===== config.mk =====
export PLATFORM = ihp-sg13g2
export DESIGN_NAME = ram_line_packer
export DESIGN_NICKNAME = d
export VERILOG_FILES = /design/src/rtl/ram_line_packer.sv
export SDC_FILE = /design/constraint.sdc
export NUM_CORES = 1
export LEC_CHECK = 0
export BUFFER_PORTS_ARGS = -buffer_cell sg13g2_buf_4
export CAP_MARGIN = 20
export CORE_UTILIZATION = 36
export DETAILED_ROUTE_END_ITERATION = 8
export SETUP_SLACK_MARGIN = 0.2
export SLEW_MARGIN = 20
export SYNTH_ARGS = -nofsm -noshare
export SYNTH_HDL_FRONTEND = slang
export SYNTH_SLANG_ARGS = --single-unit

===== constraint.sdc =====
create_clock -name i_clk -period 1.71 [get_ports i_clk]
set_input_delay 0.513 -clock i_clk [delete_from_list [all_inputs] [get_ports i_clk]]
set_output_delay 0.513 -clock i_clk [all_outputs]
set_load 0.02 [all_outputs]

===== src/rtl/ram_line_packer.sv =====
// Byte-stream to RAM line packer: gathers BEATS input beats into one LINE_W line
// and writes consecutive lines from a programmed base address.
module ram_line_packer #(
    parameter int LINE_W = 264,
    parameter int IN_W   = 8,
    parameter int ADDR_W = 11
) (
    input  logic              i_clk,
    input  logic              i_rst_n,
    input  logic              i_start,
    input  logic [ADDR_W-1:0] i_base_addr,
    input  logic [ADDR_W:0]   i_num_lines,
    input  logic              i_valid,
    input  logic [IN_W-1:0]   i_data,
    output logic              o_ready,
    output logic              o_we,
    output logic [ADDR_W-1:0] o_addr,
    output logic [LINE_W-1:0] o_data,
    output logic              o_busy,
    output logic              o_done
);

    localparam int BEATS = LINE_W / IN_W;
    localparam int BW    = (BEATS > 1) ? $clog2(BEATS) : 1;

    typedef enum logic [1:0] {IDLE, FILL, WRITE, DONE} state_t;

    state_t            state, state_nxt;
    logic [BW-1:0]     beat_cnt;
    logic [ADDR_W-1:0] addr_q;
    logic [ADDR_W:0]   rem_q;
    logic [LINE_W-1:0] line_q, line_nxt;
    logic              accept, last_beat;

    assign accept    = (state == FILL) && i_valid;
    assign last_beat = accept && (beat_cnt == BW'(BEATS - 1));

    // Control outputs decode straight from state so no input reaches an output.
    assign o_ready = (state == FILL);
    assign o_we    = (state == WRITE);
    assign o_busy  = (state == FILL) || (state == WRITE);
    assign o_done  = (state == DONE);

    always_comb begin
        line_nxt = line_q;
        line_nxt[beat_cnt*IN_W +: IN_W] = i_data;
    end

    always_comb begin
        state_nxt = state;
        case (state)
            IDLE:  if (i_start) state_nxt = (i_num_lines == '0) ? DONE : FILL;
            FILL:  if (last_beat) state_nxt = WRITE;
            WRITE: state_nxt = (rem_q == (ADDR_W+1)'(1)) ? DONE : FILL;
            DONE:  state_nxt = IDLE;
            default: state_nxt = IDLE;
        endcase
    end

    always_ff @(posedge i_clk or negedge i_rst_n) begin
        if (!i_rst_n) begin
            state    <= IDLE;
            beat_cnt <= '0;
            addr_q   <= '0;
            rem_q    <= '0;
            line_q   <= '0;
            o_addr   <= '0;
            o_data   <= '0;
        end else begin
            state <= state_nxt;
            if (state == IDLE && i_start) begin
                addr_q <= i_base_addr;
                rem_q  <= i_num_lines;
            end
            if (accept) begin
                line_q   <= line_nxt;
                beat_cnt <= last_beat ? '0 : beat_cnt + 1'b1;
            end
            // Output line is captured with the final beat so WRITE follows one cycle later
            // and o_addr/o_data stay stable while the next line is being filled.
            if (last_beat) begin
                o_data <= line_nxt;
                o_addr <= addr_q;
            end
            if (state == WRITE) begin
                addr_q <= addr_q + 1'b1;
                rem_q  <= rem_q - 1'b1;
            end
        end
    end

endmodule


===== ihp-sg13g2_excerpts/config.mk =====
# Excerpt of ihp-sg13g2/config.mk
# The design's config.mk overrides what is set with ?=.
export DONT_USE_CELLS += \
sg13g2_lgcp_1 \
sg13g2_sighold \
sg13g2_slgcp_1 \
sg13g2_dfrbp_2
export CORE_MARGIN ?= 17.5
export PLACE_DENSITY ?= 0.65
export MIN_ROUTING_LAYER    ?= Metal2
export MAX_ROUTING_LAYER    ?= Metal5

===== ihp-sg13g2_excerpts/tech.lef =====
# Excerpt of ihp-sg13g2/lef/sg13g2_tech.lef
LAYER Metal1
  TYPE ROUTING ;
  DIRECTION HORIZONTAL ;
  PITCH 0.42 ;
  WIDTH 0.16 ;
END Metal1
LAYER Metal2
  TYPE ROUTING ;
  DIRECTION VERTICAL ;
  PITCH 0.48 ;
  WIDTH 0.20 ;
END Metal2
LAYER Metal3
  TYPE ROUTING ;
  DIRECTION HORIZONTAL ;
  PITCH 0.42 ;
  WIDTH 0.20 ;
END Metal3
LAYER Metal4
  TYPE ROUTING ;
  DIRECTION VERTICAL ;
  PITCH 0.48 ;
  WIDTH 0.20 ;
END Metal4
LAYER Metal5
  TYPE ROUTING ;
  DIRECTION HORIZONTAL ;
  PITCH 0.42 ;
  WIDTH 0.20 ;
END Metal5
# Excerpt of ihp-sg13g2/lef/sg13g2_stdcell.lef
SITE CoreSite
  CLASS CORE ;
  SIZE 0.48 BY 3.78 ;
END CoreSite

===== ihp-sg13g2_excerpts/setRC.tcl =====
# Excerpt of ihp-sg13g2/setRC.tcl
# Resistance in kohm and capacitance in pF, per um of wire. Final timing uses extracted values instead.
set_layer_rc -layer Metal2 -resistance 2.53519E-03 -capacitance 1.69121E-04
set_layer_rc -layer Metal3 -resistance 1.54329E-03 -capacitance 1.82832E-04
set_layer_rc -layer Metal4 -resistance 6.31424E-04 -capacitance 1.66454E-04
set_layer_rc -layer Metal5 -resistance 6.84051E-04 -capacitance 8.57431E-05
set_wire_rc -signal -resistance 2.07259E-03 -capacitance 1.73072E-04
set_wire_rc -clock -resistance 2.48603E-03 -capacitance 1.44812E-04

===== ihp-sg13g2_excerpts/cells.lib =====
/* An excerpt, not the whole library; the values are those that the flow read. It holds, for a
   selection of cell families, the type with the most total area after synthesis (run 1). It also
   covers part of the worst setup path after layout (run 1). Some of that path's arcs have their
   delay table, with only the index points near the path's slews and loads. Other cells, attributes
   and tables are omitted. */
/* ihp-sg13g2/lib/sg13g2_stdcell_typ_1p20V_25C.lib */
library (sg13g2_stdcell_typ_1p20V_25C) {
  delay_model : table_lookup;
  capacitive_load_unit (1,pf);
  leakage_power_unit : "1pW";
  time_unit : "1ns";
  voltage_unit : "1V";
  nom_temperature : 25;
  nom_voltage : 1.2;
  operating_conditions (sg13g2_stdcell_typ_1p20V_25C) {
    process : 1;
    temperature : 25;
    voltage : 1.2;
  }
  lu_table_template (TIMING_DELAY_7x7ds1) {
    variable_1 : input_net_transition;
    variable_2 : total_output_net_capacitance;
  }
  cell (sg13g2_a21oi_1) {
    area : 9.072;
    cell_leakage_power : 114.477;
    pin (Y) {
      direction : "output";
      function : "!((A1*A2)+B1)";
    }
    pin (A1) {
      direction : "input";
      capacitance : 0.00301392;
    }
    pin (A2) {
      direction : "input";
      capacitance : 0.00304949;
    }
    pin (B1) {
      direction : "input";
      capacitance : 0.00287829;
    }
  }
  cell (sg13g2_and2_2) {
    area : 10.8864;
    pin (X) {
      direction : "output";
      function : "(A*B)";
      timing () {
        related_pin : "B";
        timing_sense : positive_unate;
        timing_type : combinational;
        cell_rise (TIMING_DELAY_7x7ds1) {
          index_1 ("0.0186, 0.0966");
          index_2 ("0.001, 0.0468");
          values ( \
            "0.0863817, 0.164218", \
            "0.119986, 0.198528" \
          );
        }
      }
    }
    pin (A) {
      direction : "input";
      capacitance : 0.00253864;
    }
    pin (B) {
      direction : "input";
      capacitance : 0.00255322;
    }
  }
  cell (sg13g2_buf_4) {
    area : 14.5152;
    pin (X) {
      direction : "output";
      function : "A";
      timing () {
        related_pin : "A";
        timing_sense : positive_unate;
        timing_type : combinational;
        cell_rise (TIMING_DELAY_7x7ds1) {
          index_1 ("0.0186, 0.0966, 0.174");
          index_2 ("0.001, 0.0936");
          values ( \
            "0.0708627, 0.146472", \
            "0.112562, 0.189354", \
            "0.142069, 0.221334" \
          );
        }
      }
    }
    pin (A) {
      direction : "input";
      capacitance : 0.00370215;
    }
  }
  cell (sg13g2_buf_8) {
    area : 23.5872;
    pin (X) {
      direction : "output";
      function : "A";
      timing () {
        related_pin : "A";
        timing_sense : positive_unate;
        timing_type : combinational;
        cell_rise (TIMING_DELAY_7x7ds1) {
          index_1 ("0.0186, 0.0966");
          index_2 ("0.001, 0.1872");
          values ( \
            "0.0558704, 0.128711", \
            "0.0936785, 0.167695" \
          );
        }
      }
    }
    pin (A) {
      direction : "input";
      capacitance : 0.00856578;
    }
  }
  cell (sg13g2_dfrbpq_1) {
    area : 48.9888;
    cell_leakage_power : 510.516;
    pin (Q) {
      direction : "output";
      function : "IQ";
    }
    pin (CLK) {
      direction : "input";
      capacitance : 0.00276968;
    }
    pin (D) {
      direction : "input";
      capacitance : 0.00141962;
    }
    pin (RESET_B) {
      direction : "input";
      capacitance : 0.00508666;
    }
    ff (IQ,IQN) {
      clear : "RESET_B'";
      clocked_on : "CLK";
      next_state : "D";
    }
  }
  cell (sg13g2_dfrbpq_2) {
    area : 50.8032;
    pin (Q) {
      direction : "output";
      function : "IQ";
      timing () {
        related_pin : "CLK";
        timing_sense : non_unate;
        timing_type : rising_edge;
        cell_rise (TIMING_DELAY_7x7ds1) {
          index_1 ("0.0186, 0.0966");
          index_2 ("0.001, 0.0468, 0.078");
          values ( \
            "0.167479, 0.239245, 0.282804", \
            "0.205028, 0.276785, 0.320311" \
          );
        }
      }
    }
    pin (CLK) {
      direction : "input";
      capacitance : 0.00277906;
    }
    pin (D) {
      direction : "input";
      capacitance : 0.00142328;
    }
    pin (RESET_B) {
      direction : "input";
      capacitance : 0.00513072;
    }
    ff (IQ,IQN) {
      clear : "RESET_B'";
      clocked_on : "CLK";
      next_state : "D";
    }
  }
  cell (sg13g2_mux2_1) {
    area : 18.144;
    cell_leakage_power : 246.339;
    pin (X) {
      direction : "output";
      function : "(!S*A0)+(S*A1)";
    }
    pin (A0) {
      direction : "input";
      capacitance : 0.00278055;
    }
    pin (A1) {
      direction : "input";
      capacitance : 0.00288461;
    }
    pin (S) {
      direction : "input";
      capacitance : 0.00505031;
    }
  }
  cell (sg13g2_nand2_1) {
    area : 7.2576;
    cell_leakage_power : 81.2456;
    pin (Y) {
      direction : "output";
      function : "!(A*B)";
    }
    pin (A) {
      direction : "input";
      capacitance : 0.00288593;
    }
    pin (B) {
      direction : "input";
      capacitance : 0.00297812;
    }
  }
  cell (sg13g2_o21ai_1) {
    area : 9.072;
    cell_leakage_power : 126.64;
    pin (Y) {
      direction : "output";
      function : "!((A1+A2)*B1)";
    }
    pin (A1) {
      direction : "input";
      capacitance : 0.00337155;
    }
    pin (A2) {
      direction : "input";
      capacitance : 0.0033406;
    }
    pin (B1) {
      direction : "input";
      capacitance : 0.00320963;
    }
  }
}

==> The excerpt's cells in the synthesized netlist (run 1) <==
{ "synth_cell_usage": {"columns": ["cell", "n", "area_um2"], "rows": [
  ["dfrbpq_1", 562, 27531.7],
  ["o21ai_1", 294, 2667.2],
  ["nand2_1", 364, 2641.8],
  ["mux2_1", 132, 2395.0],
  ["a21oi_1", 181, 1642.0],
  ["buf_8", 60, 1415.2],
  ["buf_4", 43, 624.2],
  ["and2_2", 1, 10.9],
  ["other types (31)", 657, 5967.3],
  ["total", 2294, 44895.3]
]} }

==> Cell delays on the worst setup path of the routed design (run 1) <==
Extracted parasitics: loads include the wires, and delays are computed at the effective capacitance, not at the whole load.
{ "layout_launch": {"path_kind": "register -> output", "launch_clk_at_ns": 0.3238} }
{ "layout_path_arcs": {"columns": ["cell", "arc", "edge_in_out", "input_wire_delay_ns", "in_slew_ns", "load_pF", "arc_delay_ns", "t_out_ns"], "rows": [
  ["dfrbpq_2", "CLK to Q", "rise to rise", 0.0000, 0.0238, 0.0268, 0.2103, 0.5341],
  ["buf_8", "A to X", "rise to rise", 0.0003, 0.0658, 0.0200, 0.0862, 0.6206],
  ["buf_4", "A to X", "rise to rise", 0.0002, 0.0253, 0.0318, 0.0995, 0.7203],
  ["and2_2", "B to X", "rise to rise", 0.0002, 0.0469, 0.0140, 0.1206, 0.8412],
  ["buf_8", "A to X", "rise to rise", 0.0003, 0.0455, 0.0226, 0.0773, 0.9188]
]} }
{ "layout_capture": {"arrival_ns": 0.9191, "required_ns": 1.1970, "path_slack_ns": 0.2779} }

==> results.ini, run 1 <==
[timing]
period_minus_slack_ps=1430
fmax_ghz=0.698
setup_viol=0
fin_skew_ps=36.5
whs_ps=258
hold_viol=0
drv_fanout=1
max_slew_margin=0.825
timing.final.crit_share=0.837
rsz0062_at_grt=true
slew_viol_final=0
tightest_slew_ps=438

[final_layout]
register_area_sq_mm=0.0275
post_route_cells_drive_above_1_share=0.214
multi_input_area_sq_mm=0.0135
final_area_sq_mm=0.0543
n_antenna_cell=0
fin_util=0.438
synthToLayoutAreaGrowth_pct=21.0
stdcell_count=2879
fillCellCount=7156
finalNetCount=2906

[clock_tree]
hold_buffers=0
cts_tree=built
cts_buffers=88
clk_latency_ps=360
cts_max_level=4
clk_pin_slew_worst_paths_ps=20
cts-root-buf=buf_16
cts_sinks=562
clk_path_buf_depth=3

[global_routing]
grt_pass1_wl_mm=147
grt-ovfl-total=0
grt_usage=0.0854
grt_start_max_net_pins=17
grt_pass1_vias=19000
antenna_found_initial=0

[die]
rows=93
die_w_um=388
die_y_um=388
core_sq_mm=0.124
n_tap_cell=0
ioPinCount=314
dieArea_sq_mm=0.151
initial_utilization=0.362

[synth]
synth-compound-area-share=0.100
yosysSeqAreaShare=0.613
synthSimpleGateAreaFrac=0.144
synthCells=2294
synth.area.mux_share=0.0533
syn_area_per_cell_sq_um=19.6
synth-xor-area-share=0.00194
synth_cell_type_count=39
synth_comb_area_leader=simple AND/OR/NAND/NOR gates
yosys_warnings=1
syn_nets=2329
synth-seq-cells=562
syn-cell-area_sq_mm=0.0449

[worst_setup_path]
cp.arrival_ps=920
end_kind=output pin
cp_max_fo=7
required_ps=1200
critPathKind=flop to output pin
start_kind=flop

[run_status]
status=finished with violations
violations=max-fanout violations

[power_and_ir_drop]
power_frac_seq=0.552
switchingPower_mw=9.81
p_int_mw=34.2
peakVddDrop_uv=12900
p_per_area_mw_per_mm2=811
clkPwrFrac=0.280
switching_share=0.223
combPwrFrac=0.168
p_leak_nw=4790

[route]
drt_first_pass_iters=5
wl_metal2_mm=52.0
drc=0
wirelength_mm=101
drtIter0Drc=941
postRouteAntennaNets=0
vias_per_cell=6.27
metal4_length_mm=2.10
metal3_length_mm=46.7
num_vias=18100
drt-wirelength-per-cell_um=35.0

[placement]
place_inst=2759
dp_hpwl_mm=78.3
port_buffers=313
place_area_sq_mm=0.0493
gp_congestion=0.530

[run]
drv_cap=0

[min_path]
hold_path_class=flop to flop

## Yosys cell counts (all sizes together)
cell / n / area, sq um
dfrbpq: 562 / 27500
nand2: 382 / 2840
o21ai: 294 / 2670
buf: 227 / 3480
a21oi: 182 / 1660
nor2: 176 / 1290
mux2: 132 / 2400
nand3: 113 / 1030
inv: 83 / 457
and2: 27 / 247
or2: 22 / 200
nand2b: 19 / 183
nor3: 13 / 140
nor2b: 12 / 116
nand4: 8 / 87.1
nor4: 7 / 120
a22oi: 6 / 65.1
nand3b: 5 / 63.5
xnor2: 5 / 72.6
a21o: 4 / 50.8
a221oi: 4 / 58.1
and3: 3 / 38.1
and4: 3 / 43.5
or3: 2 / 25.4
or4: 2 / 29.0
xor2: 1 / 14.5
## flip-flops by register name (all words and copies together) (netlist names)
register and flops:
o_data 264, line_q 256, rem_q 12, addr_q 11
o_addr 11, beat_cnt 6, state 2
## worst paths after layout
path | startpoint | to | slack, ps | cells after the start
worst max-delay path | state[0] | o_done | 280 | 4
worst min-delay path | line_q[239] | o_data[239] | 260 | 2
worst max register to register | beat_cnt[0] | line_q[72] | 280 | 6
worst min register to register | line_q[239] | o_data[239] | 260 | 2
max in group asynchronous | i_rst_n | line_q[137] | 360 | 6
min in group asynchronous | i_rst_n | o_data[132] | 560 | 2
## power groups by stage
stage / Combinational [mW] / Clock, mW / Sequential (mW)
after floorplan: 4.14 / 0 / 24.3
after global placement: 7.00 / 0 / 24.4
after detailed placement: 7.21 / 0 / 24.4
after CTS: 7.30 / 12.4 / 24.3
after global routing: 8.17 / 12.9 / 24.6
final: 7.40 / 12.3 / 24.3
## repair_timing
item / 4_1_cts / 5_1_grt
setup buffers: 9 / 13
endpoints found under the setup margin: 211 / 286
gates resized for setup: 24 / 56
pin swaps: 2 / 9
## kinds of logic (layout without fill, tap and decap cells)
| group | Yosys count | count (layout) |
|---|---|---|
| AND/OR/NAND/NOR | 794 | 794 |
| buffers and inverters | 310 | 895 |
| flip-flops | 562 | 562 |
| multiplexers | 132 | 132 |
| XOR/XNOR | 6 | 6 |
| AO/OA/AOI/OAI | 490 | 490 |
## per-stage QoR
step	total power [mW]	TNS [ps]	worst slack, ps
6_report	44.1	0	278
5_1_grt	45.7	0	189
4_1_cts	44.1	0	108
3_5_place_dp	31.7	-170	-22.0
3_3_place_gp	31.4	0	12.7
2_1_floorplan	28.4	0	354
## layout make-up
cell class / count / area share
Timing Repair Buffer: 714 / 0.155
Inverter: 83 / 0.00845
Sequential cell: 562 / 0.507
Clock buffer: 98 / 0.0818
Multi-Input combinational cell: 1422 / 0.248
## layout by cell type (no fill, tap or decap), types with 6 or more instances in the layout
master	count
a21oi_1	181
or2_1	22
buf_4	341
dfrbpq_1	559
a22oi_1	6
buf_16	99
nand2_2	24
nand3_1	113
buf_2	85
nand2_1	358
inv_1	81
and2_1	16
nand2b_1	17
o21ai_1	294
nor3_1	10
buf_1	253
and2_2	11
nor2_1	173
nor2b_1	8
buf_8	34
nand4_1	8
mux2_1	132
## per-layer routing
layer	global-route usage	part of all wire	up-vias
Metal3	0.144	0.46	288
Metal2	0.201	0.52	8548
Metal4	0.00180	0.021	2
Metal1	-	-	9215
Metal5	0	0.000099	-
## critical path, cell delays in order (launching register included)
cell and delay (ps):
dfrbpq_2 210, buf_8 90, buf_4 100, and2_2 120, buf_8 80
Note: power is estimated with default switching activity, not from simulation.
==> run 2, diff against run 1 <==
--- a/config.mk
+++ b/config.mk
@@ -5,6 +5,7 @@
 export SDC_FILE = /design/constraint.sdc
 export NUM_CORES = 1
 export LEC_CHECK = 0
+export ABC_AREA = 1
 export BUFFER_PORTS_ARGS = -buffer_cell sg13g2_buf_4
 export CAP_MARGIN = 20
 export CORE_UTILIZATION = 36
==> constraint.sdc (replaced) <==
create_clock -name i_clk -period 1.1 [get_ports i_clk]
set_input_delay 0.33 -clock i_clk [delete_from_list [all_inputs] [get_ports i_clk]]
set_output_delay 0.33 -clock i_clk [all_outputs]
set_load 0.02 [all_outputs]
==> results.ini, run 2 <==
[synth]
synth.most_common_cell=nand2_1
synth-xor-area-share=0.00149  ; -0.000445
synthCells=3065  ; +34%
synth_comb_area_leader=simple AND/OR/NAND/NOR gates
synthTopCellsByCount=nand2_1, dfrbpq_1, o21ai_1
ys_top_cells_by_area=dfrbpq_1, nand2_1, o21ai_1
synth.area.mux_share=0.0179  ; -0.0354
synth-compound-area-share=0.100  ; -0.000108
synth-seq-cells=562  ; unchanged
synthSimpleGateAreaFrac=0.234  ; +0.0904
syn-cell-area_sq_mm=0.0485  ; +8.1%
synth_top_cell_by_area=dfrbpq_1
synth_top_flop_cell=dfrbpq_1
yosys_warnings=1  ; unchanged
synth_cell_type_count=28  ; -28%
syn_area_per_cell_sq_um=15.8  ; -19%
synth_top_area_share=0.567  ; -0.0462
syn_nets=3100  ; +33%
yosysSeqAreaShare=0.567  ; -0.0462

[route]
num_vias=23300  ; +29%
drc=0  ; unchanged
drt-wirelength-per-cell_um=29.9  ; -15%
drtIter0Drc=1130  ; +20%
postRouteAntennaNets=0  ; unchanged
wirelength_mm=120  ; +19%
drt_first_pass_iters=5  ; unchanged
vias_per_cell=5.83  ; -7.0%

[worst_setup_path]
cp_slowest_cell=dfrbpq_2
start_kind=flop
ff2ff_setup_slack_ps=-470  ; -740 ps
slowest_delay_ps=200  ; about the same
end_kind=flop
critPathKind=flop to flop
cp_max_fo=8  ; +1
worstPathCellList=nor3_2 -> nand2_2 -> nor2_2 -> nand2_2 -> o21ai_1 -> buf_2 -> buf_2 -> nand2_2 -> buf_8 -> buf_1 -> a21oi_2 -> a21oi_2
cp_top_family=simple AND/OR/NAND/NOR gates
cp.arrival_ps=1780  ; +860 ps
crit_top_cell=nand2_2
crit_buf_inv=4  ; +1
required_ps=1320  ; +120 ps

[placement]
gp_congestion=0.504  ; -5.0%
dp_hpwl_mm=92.0  ; +18%
place_area_sq_mm=0.0595  ; +21%
port_buffers=313  ; unchanged

[global_routing]
grt_usage=0.0936  ; +0.00819
grt-ovfl-total=0  ; unchanged
grt_start_max_net_pins=17  ; unchanged
grt_pass1_wl_mm=176  ; +19%
antenna_found_initial=0  ; unchanged
grt_pass1_vias=23900  ; +26%

[final_layout]
top_register=o_data
final_area_sq_mm=0.0679  ; +25%
largest_register_ffs=264  ; unchanged
final_common_cell=nand2_1
fillCellCount=7292  ; +1.9%
finalNetCount=4023  ; +38%
mostFrequentLayoutCells=nand2_1, dfrbpq_1, buf_4
post_route_cells_drive_above_1_share=0.288  ; +0.0738
register_area_sq_mm=0.0275  ; about the same
n_antenna_cell=0  ; unchanged
largest_registers=o_data (264), line_q (256), rem_q (12)
multi_input_area_sq_mm=0.0180  ; +34%
synthToLayoutAreaGrowth_pct=39.8

[timing]
fin_skew_ps=11.0  ; -25.5 ps
fmax_ghz=0.638
timing.final.crit_share=1.42
setup_viol=566  ; +566
drv_fanout=1  ; unchanged
period_minus_slack_ps=1570
hold_viol=0  ; unchanged
fin_ws_ps=-467  ; -745 ps
rsz0062_at_grt=true
tightest_slew_ps=250  ; -188 ps
slew_viol_final=0  ; unchanged
max_slew_margin=0.900  ; +0.0748

[power_and_ir_drop]
p_per_area_mw_per_mm2=1150  ; +42%
p_leak_nw=4720  ; -1.5%
power_mw=78.1  ; +77%
peakVddDrop_uv=34500  ; +170%

[run_status]
status=finished with violations
violations=max-fanout violations, negative setup slack

[die]
dieArea_sq_mm=0.162  ; +7.4%
die_w_um=402  ; +3.6%
rows=96  ; +3.2%
n_tap_cell=0  ; unchanged
core_sq_mm=0.133  ; +7.3%
initial_utilization=0.365  ; +0.00284
ioPinCount=314  ; unchanged
die_y_um=402  ; +3.6%

[min_path]
hold_path_class=input pin to flop

[clock_tree]
cts-root-buf=buf_16
clk_latency_ps=340  ; -20 ps
cts_max_level=4  ; unchanged
cts_tree=built
cts_buffers=88  ; unchanged
cts_sinks=562  ; unchanged
clk_path_buf_depth=3  ; unchanged
clk_pin_slew_worst_paths_ps=30  ; about the same

[run]
drv_cap=0  ; unchanged

## run 2: changes by cell type after synthesis, moves of 48 or more
cell,before,now
mux2_1,132,48
nand4_1,8,63
buf_8,60,11
a21oi_1,181,229
inv_1,82,195
nand2_1,364,981
nor2_1,173,230
## run 2: logic make-up (layout without fill, tap and decap cells)
logic type / Yosys count / count (layout)
and+or+nand+nor: 1465 / 1465
buffers and inverters: 454 / 1385
DFF: 562 / 562
muxes: 48 / 48
xor gates and xnor gates: 5 / 5
AOI/OAI and AO/OA: 531 / 531
## run 2: timing repair
item	4_1_cts	5_1_grt
hold endpoints to repair	0	0
endpoints found under the setup margin	841	841
setup buffers	52	45
gates resized for setup	257	169
hold buffers	0	0
pin swaps	62	87
## run 2: worst register-to-register path, stage by stage (launching register included)
cell      delay (ps)
dfrbpq_2         200
nor3_2           120
nand2_2           90
nor2_2           100
nand2_2           80
o21ai_1          110
buf_2            160
buf_2             90
nand2_2          110
buf_8            130
buf_1             80
a21oi_2          110
a21oi_2           80
## run 2: stage by stage
step / instances / util / hold slack [ps] / setup TNS (ps) / worst slack, ps
after floorplan: 3065 / - / 266 / -91520 / -255
after global placement: 3790 / 0.446 / 280 / -189590 / -530
after detailed placement: 3801 / 0.447 / 283 / -221680 / -768
after CTS: 3951 / 0.497 / 95.1 / -159220 / -390
after global routing: 3996 / 0.510 / 88.7 / -255840 / -572
final: 3996 / 0.510 / 170 / -200430 / -467
## run 2: final timing paths
path | from | endpoint | cells past startpoint
max | beat_cnt[1] | line_q[229] | 12
min in group asynchronous | i_rst_n | line_q[13] | 2
max in group asynchronous | i_rst_n | o_data[164] | 5
max reg2reg | beat_cnt[1] | line_q[229] | 12
min reg2reg | line_q[251] | line_q[251] | 2
min | i_base_addr[0] | addr_q[0] | 3
## run 2: report_power, final
part / switching (mW) / internal, mW
clock: 6.35 / 12.9
sequential: 1.86 / 34.2
combinational: 11.7 / 11.1
## run 2: layout make-up
cell class / count / area share
clock buffers: 98 / 0.0655
repair buffers: 1078 / 0.245
multi-input cells: 2049 / 0.266
inverters: 209 / 0.0183
flip-flops and latches: 562 / 0.406
## run 2: metal layers
| layer | share of wire | wire, um | vias to the layer above | GRT usage |
|---|---|---|---|---|
| Metal5 | 0.00022 | 26 | - | 0 |
| Metal4 | 0.025 | 2960 | 6 | 0.00127 |
| Metal3 | 0.44 | 53000 | 412 | 0.153 |
| Metal2 | 0.53 | 63600 | 10700 | 0.226 |
| Metal1 | - | - | 12200 | - |
==> run 3, diff against run 2 <==
--- a/config.mk
+++ b/config.mk
@@ -8,8 +8,10 @@
 export ABC_AREA = 1
 export BUFFER_PORTS_ARGS = -buffer_cell sg13g2_buf_4
 export CAP_MARGIN = 20
-export CORE_UTILIZATION = 36
+export CORE_MARGIN = 25
+export CORE_UTILIZATION = 53
 export DETAILED_ROUTE_END_ITERATION = 8
+export PLACE_DENSITY = 0.79
 export SETUP_SLACK_MARGIN = 0.2
 export SLEW_MARGIN = 20
 export SYNTH_ARGS = -nofsm -noshare
==> results.ini, run 3 (synthesized netlist as in run 2, its figures left out) <==
[final_layout]
top_register=o_data
largest_register_ffs=264  ; unchanged
fillCellCount=2390  ; -67%
multi_input_area_sq_mm=0.0193  ; +7.1%
register_area_sq_mm=0.0278  ; +1.0%
synthToLayoutAreaGrowth_pct=54.7
mostFrequentLayoutCells=nand2_1, buf_1, dfrbpq_1
post_route_cells_drive_above_1_share=0.406  ; +0.118
largest_registers=o_data (264), line_q (256), rem_q (12)
n_antenna_cell=0  ; unchanged
fin_util=0.833  ; +0.323
final_area_sq_mm=0.0751  ; +11%
finalNetCount=4230  ; +5.1%
final_common_cell=nand2_1
stdcell_count=4203  ; +5.2%

[timing]
fin_skew_ps=14.7  ; +3.73 ps
slew_viol_final=0  ; unchanged
whs_ps=184  ; +14.1 ps
period_minus_slack_ps=1820  ; +249 ps
fin_ws_ps=-715  ; -249 ps
setup_viol=557  ; -1.6%
rsz0062_at_grt=true
tightest_slew_ps=296  ; +46.3 ps
max_slew_margin=0.882  ; -0.0185
drv_fanout=1  ; unchanged
setup_tns_ps=-277930  ; -77500 ps
hold_viol=0  ; unchanged
fmax_ghz=0.551  ; -14%
timing.final.crit_share=1.65  ; +0.226

[global_routing]
grt_usage=0.135  ; +0.0414
grt-ovfl-total=0  ; unchanged
grt_pass1_wl_mm=195  ; +11%
grt_start_max_net_pins=17  ; unchanged
antenna_found_initial=0  ; unchanged
grt_pass1_vias=25400  ; +6.2%

[clock_tree]
cts_max_level=4  ; unchanged
cts-root-buf=buf_16
hold_buffers=0  ; unchanged
clk_path_buf_depth=3  ; unchanged
cts_buffers=88  ; unchanged
clk_latency_ps=350  ; about the same
clk_pin_slew_worst_paths_ps=30  ; about the same
cts_tree=built
cts_sinks=562  ; unchanged

[die]
initial_utilization=0.538  ; +0.174
n_tap_cell=0  ; unchanged
rows=79  ; -18%
ioPinCount=314  ; unchanged
dieArea_sq_mm=0.124  ; -23%
die_y_um=353  ; -12%
die_w_um=353  ; -12%
core_sq_mm=0.0902  ; -32%

[power_and_ir_drop]
switching_share=0.294  ; +0.0391
p_per_area_mw_per_mm2=1130  ; -1.3%
peakVddDrop_uv=35000  ; +1.2%
p_leak_nw=2000  ; -58%
clkPwrFrac=0.234  ; -0.013
switchingPower_mw=25.0  ; +26%
power_mw=85.2  ; +9.2%
p_int_mw=60.2  ; +3.4%
power_frac_seq=0.434  ; -0.028
combPwrFrac=0.331  ; +0.040

[min_path]
hold_path_class=input pin to flop

[placement]
place_inst=3785  ; -0.42%
dp_hpwl_mm=92.4  ; +0.42%
dp_slack_ps=-474  ; +294 ps
port_buffers=313  ; unchanged
place_area_sq_mm=0.0587  ; -1.3%
gp_congestion=0.550  ; +9.0%

[route]
wl_metal2_mm=82.7  ; +30%
wirelength_mm=177  ; +48%
metal3_length_mm=69.4  ; +31%
drc=0  ; unchanged
num_vias=30400  ; +30%
drt-wirelength-per-cell_um=42.2  ; +41%
postRouteAntennaNets=0  ; unchanged
vias_per_cell=7.22  ; +24%
metal4_length_mm=24.4  ; +720%
drtIter0Drc=3644  ; +220%
drt_first_pass_iters=5  ; unchanged

[run_status]
status=finished with violations
violations=max-fanout violations, negative setup slack

[worst_setup_path]
critPathKind=flop to flop
end_kind=flop
cp_max_fo=6  ; -2
worstPathCellList=nor2_2 -> nand2_2 -> nor2_2 -> xnor2_1 -> nand2_2 -> buf_8 -> buf_16 -> buf_8 -> nor3_2 -> buf_2 -> inv_4 -> buf_8 -> nand2_2 -> o21ai_1 -> nand2_1 -> nand2_1
required_ps=1310  ; about the same
cp_slowest_cell=dfrbpq_2
cp.arrival_ps=2020  ; +240 ps
start_kind=flop
slowest_delay_ps=200  ; about the same

[run]
drv_cap=0  ; unchanged

run 3: metal layers:
layer	GRT usage	vias up	share of wire
Metal4	0.0126	107	0.14
Metal3	0.218	2946	0.39
Metal2	0.320	14700	0.47
Metal1	-	12600	-
Metal5	0	-	0.0043
run 3: power groups by stage:
| stage | registers [mW] | logic, mW | clock network (mW) |
|---|---|---|---|
| after floorplan | 36.3 | 9.98 | 0 |
| after global placement | 36.0 | 18.1 | 0 |
| after detailed placement | 36.2 | 18.9 | 0 |
| after CTS | 36.1 | 21.3 | 19.3 |
| after global routing | 37.2 | 29.4 | 20.5 |
| final | 37.0 | 28.2 | 20.0 |
run 3: what timing repair did:
action                     in CTS  in global routing
setup endpoints to repair     849                849
pin swaps                     114                231
setup buffers                  79                242
resized for setup             411                943
run 3: worst max-delay path: cells and delay by family, from the launching register on:
family                 cells  cell delay, ps
AND/OR/NAND/NOR            8             700
flip-flops                 1             200
AO/OA/AOI/OAI              1              90
XOR/XNOR                   1             140
buffers and inverters      6             550
run 3: path summary, 6_finish.rpt:
kind / endpoint / slack [ps] / depth (start not counted) / startpoint
max: line_q[30] / -720 / 16 / beat_cnt[1]
max in group asynchronous: line_q[115] / 320 / 4 / i_rst_n
min in group asynchronous: o_data[107] / 290 / 1 / i_rst_n
max reg2reg: line_q[30] / -720 / 16 / beat_cnt[1]
min: addr_q[0] / 180 / 3 / i_base_addr[0]
min reg2reg: line_q[21] / 290 / 2 / line_q[21]
run 3: final cells by class:
| class | count | area share |
|---|---|---|
| sequential | 562 | 0.370 |
| multi-input combinational | 2049 | 0.257 |
| timing repair buffer | 1285 | 0.296 |
| clock buffer | 98 | 0.0592 |
| inverter | 209 | 0.0173 |
